==> src/rtl/univ_shift_reg_seq.sv <==
// univ_shift_reg_seq
// Universal shift register with a multi-step sequencer. One accepted start
// command performs 0..2^CNT_W-1 one-bit steps (one per clock) of the chosen
// operation and finishes with a one-cycle done pulse.
//
// Ports:
//   clk     rising-edge clock
//   rst_n   asynchronous active-low reset
//   start   command strobe, accepted only while idle
//   mode    operation (sampled on accept):
//           000 HOLD, 001 SHR, 010 SHL, 011 LOAD, 100 ROR, 101 ROL,
//           110 ASR, 111 reserved (HOLD)
//   amount  number of one-bit steps (sampled on accept)
//   din     parallel load data
//   sl      serial input for SHL (fills LSB), sampled live at every step
//   sr      serial input for SHR (fills MSB), sampled live at every step
//   q       register contents
//   busy    multi-step command in progress
//   done    one-cycle completion pulse
//   cout    (only with USRS_CARRY_EN) bit shifted/rotated out by the last step
//
// Optional feature macro: USRS_CARRY_EN adds the registered cout output.
module univ_shift_reg_seq #(
  parameter int WIDTH = 8,
  parameter int CNT_W = 4
) (
  input  logic             clk,
  input  logic             rst_n,
  input  logic             start,
  input  logic [2:0]       mode,
  input  logic [CNT_W-1:0] amount,
  input  logic [WIDTH-1:0] din,
  input  logic             sl,
  input  logic             sr,
  output logic [WIDTH-1:0] q,
  output logic             busy,
  output logic             done
`ifdef USRS_CARRY_EN
  ,
  output logic             cout
`endif
);

  localparam logic [2:0] M_SHR  = 3'b001;
  localparam logic [2:0] M_SHL  = 3'b010;
  localparam logic [2:0] M_LOAD = 3'b011;
  localparam logic [2:0] M_ROR  = 3'b100;
  localparam logic [2:0] M_ROL  = 3'b101;
  localparam logic [2:0] M_ASR  = 3'b110;

  typedef enum logic {IDLE, RUN} state_t;

  state_t           state_reg, state_next;
  logic [CNT_W-1:0] cnt_reg,   cnt_next;
  logic [2:0]       mode_reg,  mode_next;
  logic [WIDTH-1:0] q_reg,     q_next;
  logic             done_reg,  done_next;

  // One-step results of every operation, built bit by bit.
  logic [WIDTH-1:0] shr_v, shl_v, ror_v, rol_v, asr_v;

  genvar gi;
  generate
    for (gi = 0; gi < WIDTH; gi++) begin : g_step
      if (gi == WIDTH-1) begin : g_msb
        assign shr_v[gi] = sr;
        assign ror_v[gi] = q_reg[0];
        assign asr_v[gi] = q_reg[WIDTH-1];
      end else begin : g_low
        assign shr_v[gi] = q_reg[gi+1];
        assign ror_v[gi] = q_reg[gi+1];
        assign asr_v[gi] = q_reg[gi+1];
      end
      if (gi == 0) begin : g_lsb
        assign shl_v[gi] = sl;
        assign rol_v[gi] = q_reg[WIDTH-1];
      end else begin : g_high
        assign shl_v[gi] = q_reg[gi-1];
        assign rol_v[gi] = q_reg[gi-1];
      end
    end
  endgenerate

  // While idle the step uses the incoming mode (first step happens on the
  // accept edge); during RUN it uses the mode latched at accept.
  logic [2:0]       step_mode;
  logic [WIDTH-1:0] step_q;
  logic             is_shift;

  assign step_mode = (state_reg == IDLE) ? mode : mode_reg;

  always_comb begin
    step_q = q_reg;
    case (step_mode)
      M_SHR:   step_q = shr_v;
      M_SHL:   step_q = shl_v;
      M_ROR:   step_q = ror_v;
      M_ROL:   step_q = rol_v;
      M_ASR:   step_q = asr_v;
      default: step_q = q_reg;
    endcase
  end

  always_comb begin
    case (mode)
      M_SHR, M_SHL, M_ROR, M_ROL, M_ASR: is_shift = 1'b1;
      default:                           is_shift = 1'b0;
    endcase
  end

`ifdef USRS_CARRY_EN
  logic cout_reg, cout_next, step_c;

  // Right-moving ops expose the old LSB, left-moving ops the old MSB.
  always_comb begin
    step_c = cout_reg;
    case (step_mode)
      M_SHR, M_ROR, M_ASR: step_c = q_reg[0];
      M_SHL, M_ROL:        step_c = q_reg[WIDTH-1];
      default:             step_c = cout_reg;
    endcase
  end
`endif

  always_comb begin
    state_next = state_reg;
    cnt_next   = cnt_reg;
    mode_next  = mode_reg;
    q_next     = q_reg;
    done_next  = 1'b0;
`ifdef USRS_CARRY_EN
    cout_next  = cout_reg;
`endif
    case (state_reg)
      IDLE: begin
        if (start) begin
          mode_next = mode;
          if (mode == M_LOAD) begin
            q_next    = din;
            done_next = 1'b1;
`ifdef USRS_CARRY_EN
            cout_next = 1'b0;
`endif
          end else if (is_shift && (amount != '0)) begin
            q_next = step_q;
`ifdef USRS_CARRY_EN
            cout_next = step_c;
`endif
            if (amount == CNT_W'(1)) begin
              done_next = 1'b1;
            end else begin
              state_next = RUN;
              cnt_next   = amount - CNT_W'(1);
            end
          end else begin
            // HOLD, reserved, or zero-length shift: complete immediately.
            done_next = 1'b1;
          end
        end
      end
      RUN: begin
        q_next   = step_q;
        cnt_next = cnt_reg - CNT_W'(1);
`ifdef USRS_CARRY_EN
        cout_next = step_c;
`endif
        if (cnt_reg == CNT_W'(1)) begin
          state_next = IDLE;
          done_next  = 1'b1;
        end
      end
      default: state_next = IDLE;
    endcase
  end

  always_ff @(posedge clk or negedge rst_n) begin
    if (!rst_n) begin
      state_reg <= IDLE;
      cnt_reg   <= '0;
      mode_reg  <= '0;
      q_reg     <= '0;
      done_reg  <= 1'b0;
`ifdef USRS_CARRY_EN
      cout_reg  <= 1'b0;
`endif
    end else begin
      state_reg <= state_next;
      cnt_reg   <= cnt_next;
      mode_reg  <= mode_next;
      q_reg     <= q_next;
      done_reg  <= done_next;
`ifdef USRS_CARRY_EN
      cout_reg  <= cout_next;
`endif
    end
  end

  assign q    = q_reg;
  assign busy = (state_reg == RUN);
  assign done = done_reg;
`ifdef USRS_CARRY_EN
  assign cout = cout_reg;
`endif

endmodule

==> config.mk <==
export PLATFORM = asap7
export DESIGN_NAME = univ_shift_reg_seq
export DESIGN_NICKNAME = d
export VERILOG_FILES = /design/src/rtl/univ_shift_reg_seq.sv
export SDC_FILE = /design/constraint.sdc
export NUM_CORES = 1
export LEC_CHECK = 0
export BUFFER_PORTS_ARGS = -buffer_cell BUFx2_ASAP7_75t_R
export CAP_MARGIN = 0
export CORE_MARGIN = 1
export CORE_UTILIZATION = 45
export CORNER = TC
export CTS_CLUSTER_SIZE = 28
export DETAILED_ROUTE_END_ITERATION = 12
export PLACE_DENSITY = 0.76
export SKIP_LAST_GASP = 1
export SYNTH_ARGS = -nofsm -noshare
export SYNTH_HDL_FRONTEND = slang
export SYNTH_SLANG_ARGS = --single-unit
export TNS_END_PERCENT = 100
==> constraint.sdc <==
# times in ps, capacitances in fF
create_clock -name clk -period 390 [get_ports clk]
set_input_delay 97.5 -clock clk [delete_from_list [all_inputs] [get_ports clk]]
set_output_delay 97.5 -clock clk [all_outputs]
set_load 1 [all_outputs]
==> results of run 1 <==
==> routing by layer <==
layer	wire length (µm)	vias to the layer above
M6	0	0
M4	34	16
M5	15	0
M1	-	680
M3	183	76
M7	0	-
M2	159	887
==> where the power goes <==
group | internal (µW) | switching [µW] | leakage, µW
logic | 141 | 130 | 0.0150
registers | 83.8 | 32.6 | 0.00292
clock network | 18.7 | 17.6 | 0.000512
total | 243 | 180 | 0.0184
==> cell families after synthesis <==
| kind of cell | count (synthesis) | synth area share |
|---|---|---|
| compound gates | 72 | 0.373 |
| simple gates | 52 | 0.223 |
| buf+inv | 27 | 0.0842 |
| flops | 17 | 0.303 |
| xor+xnor | 2 | 0.0151 |
| other cells | 1 | 0.00205 |
==> placed cells by master (no fill, tap or decap), types with 6 or more instances in the layout <==
master	Yosys	layout
DFFASRHQNx1	17	17
INVx1	18	18
OAI22x1	9	9
BUFx2	3	32
AND3x1	7	7
OA211x2	12	12
TIEHIx1	1	17
NAND2x1	11	11
AO21x1	21	21
NOR2x1	6	6
OA21x2	15	15
OR3x1	13	13
OAI21x1	10	10
==> cell type report <==
class	count	share of cell area
Multi-Input combinational cell	126	0.513
Sequential cell	17	0.254
Timing Repair Buffer	33	0.0970
Tap cell	50	0.0574
Inverter	19	0.0333
Tie cell	17	0.0293
Clock buffer	4	0.0166
==> through the flow <==
stage               cells   util  hold WS (ps)
floorplan             187      -          57.7
global placement      262  0.544          61.4
detailed placement    262  0.544          61.3
CTS                   266  0.553          53.6
global route          266  0.553          52.8
finish                266  0.553          53.1
==> path summary, 6_finish.rpt <==
path,from,endpoint,slack [ps],depth (start not counted)
worst min-delay path,rst_n,q[1]$_DFFE_PN0P_,53,1
worst max register to register,busy$_DFF_PN0_,q[4]$_DFFE_PN0P_,47,7
worst max-delay path,busy$_DFF_PN0_,q[4]$_DFFE_PN0P_,47,7
worst min register to register,cnt_reg[3]$_DFFE_PN0P_,cnt_reg[3]$_DFFE_PN0P_,60,1
min in group clk,cnt_reg[3]$_DFFE_PN0P_,cnt_reg[3]$_DFFE_PN0P_,60,1
max in group asynchronous,rst_n,mode_reg[1]$_DFFE_PN0P_,314,1
==> metrics.md, run 1 <==
| Metric | Value |
|---|---|
| Final-stage net count | between 200 and 250 |
| DP HPWL | 307 µm |
| Busiest grt layer | M2 |
| Clock Skews | between 4 and 5 ps |
| Total iterations of the first detailed-routing run | 3 |
| Ports | 30 |
| Placed inst area | 25.0 µm² |
| FFs w/ async S/R, synth | 1.00 |
| Iteration-0 DRC Markers | 35 |
| Via Count | 1659 |
| CTS clock-pin slew for the worst setup and hold paths | 34 ps |
| CTS tree | built |
| Count of cell types in the netlist | 29 |
| Share of the synthesized area in the top cell type | 0.303 |
| Setup Buffers After CTS | 0 |
| Register area share after synthesis | 0.303 |
| Worst Max-Slew Pin Slew | between 90 and 100 ps |
| PnR worst setup slack | about 47 ps |
| Die extent in x | 8.88 µm |
| Main synth FF type | DFFASRHQNx1 |
| Outcome | completed |
| Pleak | 0.0184 µW |
| CP cell instances | BUFx3 > INVx2 > OR3x1 > BUFx3 > OA21x2 > OA211x2 > OAI22x1 |
| Pre-CTS setup slack | approximately 46 ps |
| Total power | 424 µW |
| CP max-delay cell | DFFASRHQNx1 |
| Final setup vio count | 0 |
| Gr usage total | 0.0651 |
| Commonest cells post-synth | AO21x1 (21), INVx1 (18), DFFASRHQNx1 (17) |
| Total negative setup slack | 0 ps |
| H-Tree Depth | 1 |
| Worst Hold Class | in -> async |
| Number of buffers created by CTS | 3 |
| WP data required | 416 ps |
| Share of layout cells above drive strength 1 | 0.370 |
| Fmax | around 2900 MHz |
| Syn Std Cell Area | 21.3 µm² |
| Slew Limit Fails | 0 |
| Most numerous cell in the Yosys netlist | AO21x1 |
| Area contributors post-synth | DFFASRHQNx1 (30%), AO21x1 (8.6%), OA21x2 (7.2%), OA211x2 (6.6%), OAI22x1 (6.2%) |
| Diode count | 0 |
| Post-route cell area | 25.4 µm² |
| Std cell rows | 25 |
| Post-DRT Antenna Nets | 0 |
| Area Overhead vs Synth | 19.2% |
| Core ar. | 45.9 µm² |
| Clk sinks | 17 |
| Final wirelength | around 390 µm |
| Clock root cell | BUFx2 |
| Pin count of the biggest net entering global routing | 18 |
| Final Cycle Share | 0.881 |
| Yosys top cell by area | DFFASRHQNx1 |
| Global placement routability congestion | between 0.4 and 0.5 |
| Syn Area/Cell | 0.125 µm² |
| CP Buf/Inv Count | 3 |
| Final hold violation count | 0 |
| PwrDens | 16700 mW/mm² |
| RSZ-0062 raised after global routing | no |
| Vias in the first global route | 1536 |
| Remaining routing DRC violations | 0 |
| M2 Resource Use GR | 0.151 |
| Most used cell, CP | BUFx3 |
| Crit Path Max Fanout | 11 |
| CP Capture Type | flip-flop |
| Yosys reg bits | 17 |
| Total die area | just under 80 µm² |
| Synth warnings | 1 |
| GRT M3 Usage | 0.122 |
| Max clock buf depth | 2 |
| FF/Latch Area | 6.44 µm² |
| Crit path time final | 343 ps |
| GRT overflow | 0 |
| # resized after CTS | 0 |
| Critical Path Max Stage Delay | 100 ps |
| Post-Synthesis Cells | 171 |
| Startpoint Class | flip-flop |
| Max_slew headroom | 0.696 |
| Hold-fix buffers at CTS | 0 |
| Buffers on Ports | 29 |
| Initial Util | 0.464 |
| Area of the multi-input gates | 13.0 µm² |
| Worst-skew pair later-pin latency | 46 ps |
| Max rail drop VDD | 0.00297 V |
| Kind of critical path | reg -> reg |
| Largest delay share family, worst path | flip-flops |
| FILL cells | ~270 |
| Flip-flop count of the largest register after layout | 8 |
| DR WL/cell | 1.47 µm |
| First-pass GRT wire length | 658 µm |
| DIE HEIGHT | between 8 and 9 µm |
| Grt M4 use | 0.0222 |
| WP data arrival | 370 ps |
| Max cap viols | 0 |
| Via density | approximately 6.2 |
Power figures use the tool's default switching activity.
==> inputs of run 2 (changes only) <==
--- a/config.mk
+++ b/config.mk
@@ -12,7 +12,7 @@
 export CORNER = TC
 export CTS_CLUSTER_SIZE = 28
 export DETAILED_ROUTE_END_ITERATION = 12
-export PLACE_DENSITY = 0.76
+export PLACE_DENSITY = 0.78
 export SKIP_LAST_GASP = 1
 export SYNTH_ARGS = -nofsm -noshare
 export SYNTH_HDL_FRONTEND = slang
==> constraint.sdc (replaced) <==
# times in ps, capacitances in fF
create_clock -name clk -period 285 [get_ports clk]
set_input_delay 71.25 -clock clk [delete_from_list [all_inputs] [get_ports clk]]
set_output_delay 71.25 -clock clk [all_outputs]
set_load 1 [all_outputs]
==> metrics.md, run 2 (synthesized netlist as in run 1, its figures left out) <==
| Metric | Value |
|---|---|
| Std cell rows | 25 |
| Remaining routing DRC violations | 0 |
| M3 wire len | 212 µm |
| Total die area | 78.9 µm² |
| Outcome | complete, but fails checks |
| Via Count | 1800 |
| Post-DRT Antenna Nets | 0 |
| Diode count | 0 |
| Final setup vio count | 8 |
| Buffers on Ports | 29 |
| GRT overflow | 0 |
| Clock Skews | about 4.2 ps |
| Final-stage net count | ~260 |
| Iteration-0 DRC Markers | 38 |
| Core ar. | 45.9 µm² |
| Startpoint Class | flip-flop |
| Gr usage total | 0.0731 |
| R2R cell count | 7 |
| Fmax | 3370 MHz |
| CTS tree | built |
| Initial Util | 0.464 |
| Final hold violation count | 0 |
| Worst Hold Class | in -> async |
| RSZ-0062 raised after global routing | yes |
| Area Overhead vs Synth | 31.7% |
| Total iterations of the first detailed-routing run | 3 |
| Max cap viols | 0 |
| CP Capture Type | flip-flop |
| Worst-skew pair later-pin latency | 46 ps |
| Most common cell after layout, fill and taps aside | BUFx2 |
| Crit path time final | 297 ps |
| CTS clock-pin slew for the worst setup and hold paths | 34 ps |
| Vias in the first global route | 1710 |
| Crit Path Max Fanout | 5 |
| WP data required | 316 ps |
| Number of buffers created by CTS | 3 |
| PwrDens | 23400 mW/mm² |
| Share of layout cells above drive strength 1 | 0.437 |
| Kind of critical path | reg -> reg |
| Pin count of the biggest net entering global routing | 18 |
| DP HPWL | about 330 µm |
| Clk sinks | 17 |
| Global placement routability congestion | 0.536 |
| FF-to-FF setup slack | -12 ps |
| PnR worst setup slack | -11.9 ps |
| Reg2reg end | q[7]$_DFFE_PN0P_ |
| Clock root cell | BUFx2 |
| M4 WL post-DR | 46 µm |
| DR WL/cell | 1.50 µm |
| RR Startpoint | busy$_DFF_PN0_ |
| Placed Cells incl. Taps | 281 |
| Commonest cells after routing, fill and taps aside | BUFx2 (32), AO21x1 (21), INVx1 (18) |
| Via density | 6.25 |
| Final Cycle Share | 1.04 |
| WP data arrival | between 300 and 400 ps |
| Flip-flop count of the largest register after layout | 8 |
| H-Tree Depth | 1 |
| Final Non-Filler Cells | roughly 290 |
| Max rail drop VDD | 0.00527 V |
| First-pass GRT wire length | 746 µm |
| Failing checks | setup timing |
| Die extent in x | 8.88 µm |
| Ports | 30 |
| M2 wire length | approximately 160 µm |
| Max clock buf depth | 2 |
| Pleak | ~0.023 µW |
| Worst Max-Slew Pin Slew | around 81 ps |
| Slew Limit Fails | 0 |
| Post-route cell area | 28.1 µm² |
| Final wirelength | about 430 µm |
| DIE HEIGHT | 8.88 µm |
| Max_slew headroom | 0.746 |
| Placed inst area | about 27 µm² |
-- run 2: cell types whose count changed in the layout (fill, tap and decap cells not counted), moves of 2 or more --
cell | previous run | this run
BUFx3 | 4 | 17
BUFx6f | 0 | 8
AND2x2 | 5 | 3
AND2x4 | 0 | 2
-- run 2: timing repair --
action / in CTS / in global routing
hold endpoints to repair: 0 / 0
hold buffers: 0 / 0
gates resized for setup: 7 / 3
pin swaps: 13 / 4
setup endpoints to repair: 9 / 9
gates cloned: 2 / 0
setup buffers: 1 / 0
-- run 2: how the worst max path moves through the flow --
stage / start / endpoint / slack, ps / depth (start not counted)
6_report: busy$_DFF_PN0_ / q[7]$_DFFE_PN0P_ / -12 / 7
5_1_grt: busy$_DFF_PN0_ / q[7]$_DFFE_PN0P_ / -19 / 7
4_1_cts: busy$_DFF_PN0_ / q[7]$_DFFE_PN0P_ / -11 / 7
3_5_place_dp: mode[1] / q[7]$_DFFE_PN0P_ / -26 / 7
3_3_place_gp: mode[1] / q[7]$_DFFE_PN0P_ / -24 / 7
2_1_floorplan: busy$_DFF_PN0_ / q[0]$_DFFE_PN0P_ / -12 / 8
-- run 2: area by class of cell --
cell class	count	area [µm²]
clock buffer	4	0.423
inverter	19	0.846
fill	260	17.9
tie	17	0.744
multi-input combinational	126	13.3
tap	50	1.46
timing repair buffer	55	4.88
sequential	17	6.44
-- run 2: power breakdown --
part	leakage [µW]	internal (µW)	switching (µW)
Combinational	0.0193	248	203
Sequential	0.00292	115	40.7
Clock	0.000512	25.5	24.0
-- run 2: critical path: stages, from the launching register on --
cell	delay (ps)
DFFASRHQNx1	71
BUFx6f	27
OR2x2	32
OA211x2	42
AO21x1	26
OA211x2	32
OA211x2	36
OAI22x1	14
-- run 2: per-layer routing --
layer | global-route usage | vias up | share of wire
M3 | 0.149 | 99 | 0.49
M1 | - | 724 | -
M4 | 0.0217 | 16 | 0.11
M6 | 0 | 0 | 0
M5 | 0.0244 | 0 | 0.030
M7 | 0 | - | 0
M2 | 0.160 | 961 | 0.37
-- run 2: per-stage QoR --
stage / utilization / setup WS, ps / TNS, ps / hold slack (ps) / total power [µW]
finish: 0.611 / -11.9 / -66.8 / 26.9 / 656
global route: 0.611 / -19.0 / -125 / 26.8 / 681
CTS: 0.608 / -10.7 / -56.0 / 28.2 / 650
detailed placement: 0.588 / -26.4 / -90.4 / 60.1 / 585
global placement: 0.588 / -23.9 / -74.2 / 60.1 / 580
floorplan: - / -11.6 / -22.3 / 50.1 / 503
==> inputs of run 3 (changes only) <==
--- a/config.mk
+++ b/config.mk
@@ -12,6 +12,7 @@
 export CORNER = TC
 export CTS_CLUSTER_SIZE = 28
 export DETAILED_ROUTE_END_ITERATION = 12
+export GPL_TIMING_DRIVEN = 0
 export PLACE_DENSITY = 0.78
 export SKIP_LAST_GASP = 1
 export SYNTH_ARGS = -nofsm -noshare
==> metrics.md, run 3 (synthesized netlist as in run 1, its figures left out) <==
| Metric | Value |
|---|---|
| Slew Limit Fails | 0 |
| Via density | 6.26 |
| Buffers on Ports | 29 |
| First-pass GRT wire length | between 700 and 800 µm |
| WP data arrival | approximately 330 ps |
| Commonest cells after routing, fill and taps aside | BUFx2 (34), AO21x1 (21), INVx1 (18), DFFASRHQNx1 (17), TIEHIx1 (17) |
| Startpoint Class | flip-flop |
| Ports | 30 |
| Diode count | 0 |
| DR WL/cell | 1.53 µm |
| Fmax | 3280 MHz |
| Reg2reg end | q[7]$_DFFE_PN0P_ |
| Max clock buf depth | 2 |
| Failing checks | setup timing |
| Total die area | 78.9 µm² |
| Remaining routing DRC violations | 0 |
| Worst Max-Slew Pin Slew | 78.9 ps |
| Max cap viols | 0 |
| CP cell instances | BUFx6f > BUFx12f > NOR2x2 > OR4x1 > OR3x1 > OA211x2 > OA211x2 > OAI22x1 |
| Worst hold slack | 28.7 ps |
| Core ar. | 45.9 µm² |
| FF-to-FF setup slack | -20 ps |
| R2R cell count | 8 |
| GRT overflow | 0 |
| Hold-fix buffers at CTS | 0 |
| Number of buffers created by CTS | 3 |
| Crit Path Max Fanout | 7 |
| Max_slew headroom | 0.753 |
| DIE HEIGHT | 8.88 µm |
| Crit path time final | 305 ps |
| Final setup vio count | 8 |
| Worst Hold Class | in -> async |
| CTS tree | built |
| Critical Path Max Stage Delay | 66 ps |
| RSZ-0062 raised after global routing | yes |
| Final wirelength | 428 µm |
| Global placement routability congestion | 0.509 |
| Pleak | 0.0209 µW |
| RR Startpoint | busy$_DFF_PN0_ |
| Area of the multi-input gates | 13.2 µm² |
| Clock root cell | BUFx2 |
| Total iterations of the first detailed-routing run | 2 |
| Worst-skew pair later-pin latency | 46 ps |
| Final hold violation count | 0 |
| Final-stage net count | 250 |
| Pin count of the biggest net entering global routing | 18 |
| DP HPWL | 312 µm |
| Iteration-0 DRC Markers | 29 |
| Most common cell after layout, fill and taps aside | BUFx2 |
| Max rail drop VDD | 0.00431 V |
| Via Count | 1747 |
| Outcome | complete, but fails checks |
| Gr usage total | 0.0737 |
| PnR worst setup slack | -19.6 ps |
| Vias in the first global route | 1703 |
| Clock Skews | 3.58 ps |
| Area Overhead vs Synth | 27.1% |
| Most used cell, CP | OA211x2 |
| Kind of critical path | reg -> reg |
| H-Tree Depth | 1 |
| Final Non-Filler Cells | 279 |
| WP data required | 315 ps |
| Initial Util | 0.464 |
| Placed Cells incl. Taps | 266 |
| Die extent in x | about 8.9 µm |
| Clk sinks | 17 |
| FF/Latch Area | around 6.4 µm² |
| CP max-delay cell | DFFASRHQNx1 |
| CTS clock-pin slew for the worst setup and hold paths | between 30 and 40 ps |
| PwrDens | around 24000 mW/mm² |
| Share of layout cells above drive strength 1 | 0.419 |
| Final Cycle Share | 1.07 |
| CP Capture Type | flip-flop |
| FILL cells | 288 |
| Flip-flop count of the largest register after layout | 8 |
| Std cell rows | 25 |
| Post-DRT Antenna Nets | 0 |
## run 3: what timing repair did
item | 4_1_cts | 5_1_grt
endpoints found under the setup margin | 8 | 8
pin swaps | 5 | 2
gates resized for setup | 5 | 2
cloned | 2 | 0
setup buffers | 8 | 0
## run 3: worst max path at each step
stage                        start               end  slack (ps)  depth (start not counted)
floorplan           busy$_DFF_PN0_  q[0]$_DFFE_PN0P_         -12                          8
global placement           mode[1]  q[3]$_DFFE_PN0P_         -40                          8
detailed placement         mode[1]  q[3]$_DFFE_PN0P_         -41                          8
CTS                 busy$_DFF_PN0_  q[7]$_DFFE_PN0P_         -23                          8
global route        busy$_DFF_PN0_  q[7]$_DFFE_PN0P_         -26                          8
finish              busy$_DFF_PN0_  q[7]$_DFFE_PN0P_         -20                          8
## run 3: layout make-up
class / instances / area share
sequential: 17 / 0.238
timing repair buffer: 38 / 0.107
tap: 50 / 0.0539
tie: 17 / 0.0275
inverter: 19 / 0.0312
clock buffer: 4 / 0.0156
buffer: 8 / 0.0409
multi-input combinational: 126 / 0.486
## run 3: report_power, final
group | internal, µW | leakage, µW | switching (µW)
Combinational | 239 | 0.0175 | 199
Sequential | 115 | 0.00292 | 40.3
Clock | 25.5 | 0.000512 | 24.1
Total | 379 | 0.0209 | 264
## run 3: routing by layer
metal  global-route usage  vias up  wire (µm)
M3                  0.151      101        208
M6                      0        0          0
M2                  0.162      924        157
M1                      -      706          -
M7                      0        -          0
M5                 0.0221        0         13
M4                 0.0233       16         49
## run 3: per-stage QoR
| step | power [µW] | cell area, µm² | setup TNS (ps) | utilization | setup WS (ps) |
|---|---|---|---|---|---|
| finish | 642 | 27.1 | -73.2 | 0.590 | -19.6 |
| global route | 671 | 27.1 | -138 | 0.590 | -25.5 |
| global placement | 558 | 25.7 | -294 | 0.559 | -40.1 |
| detailed placement | 561 | 25.7 | -308 | 0.559 | -41.4 |
| CTS | 645 | 27.1 | -96.0 | 0.590 | -23.2 |
| floorplan | 503 | 22.1 | -22.3 | - | -11.6 |
## run 3: worst max-delay path: cells and delay by family, from the launching register on
kind / cells / cell delay (ps)
flip-flops: 1 / 66
buffers and inverters: 2 / 45
AO/OA/AOI/OAI: 3 / 85
AND/OR/NAND/NOR: 3 / 91
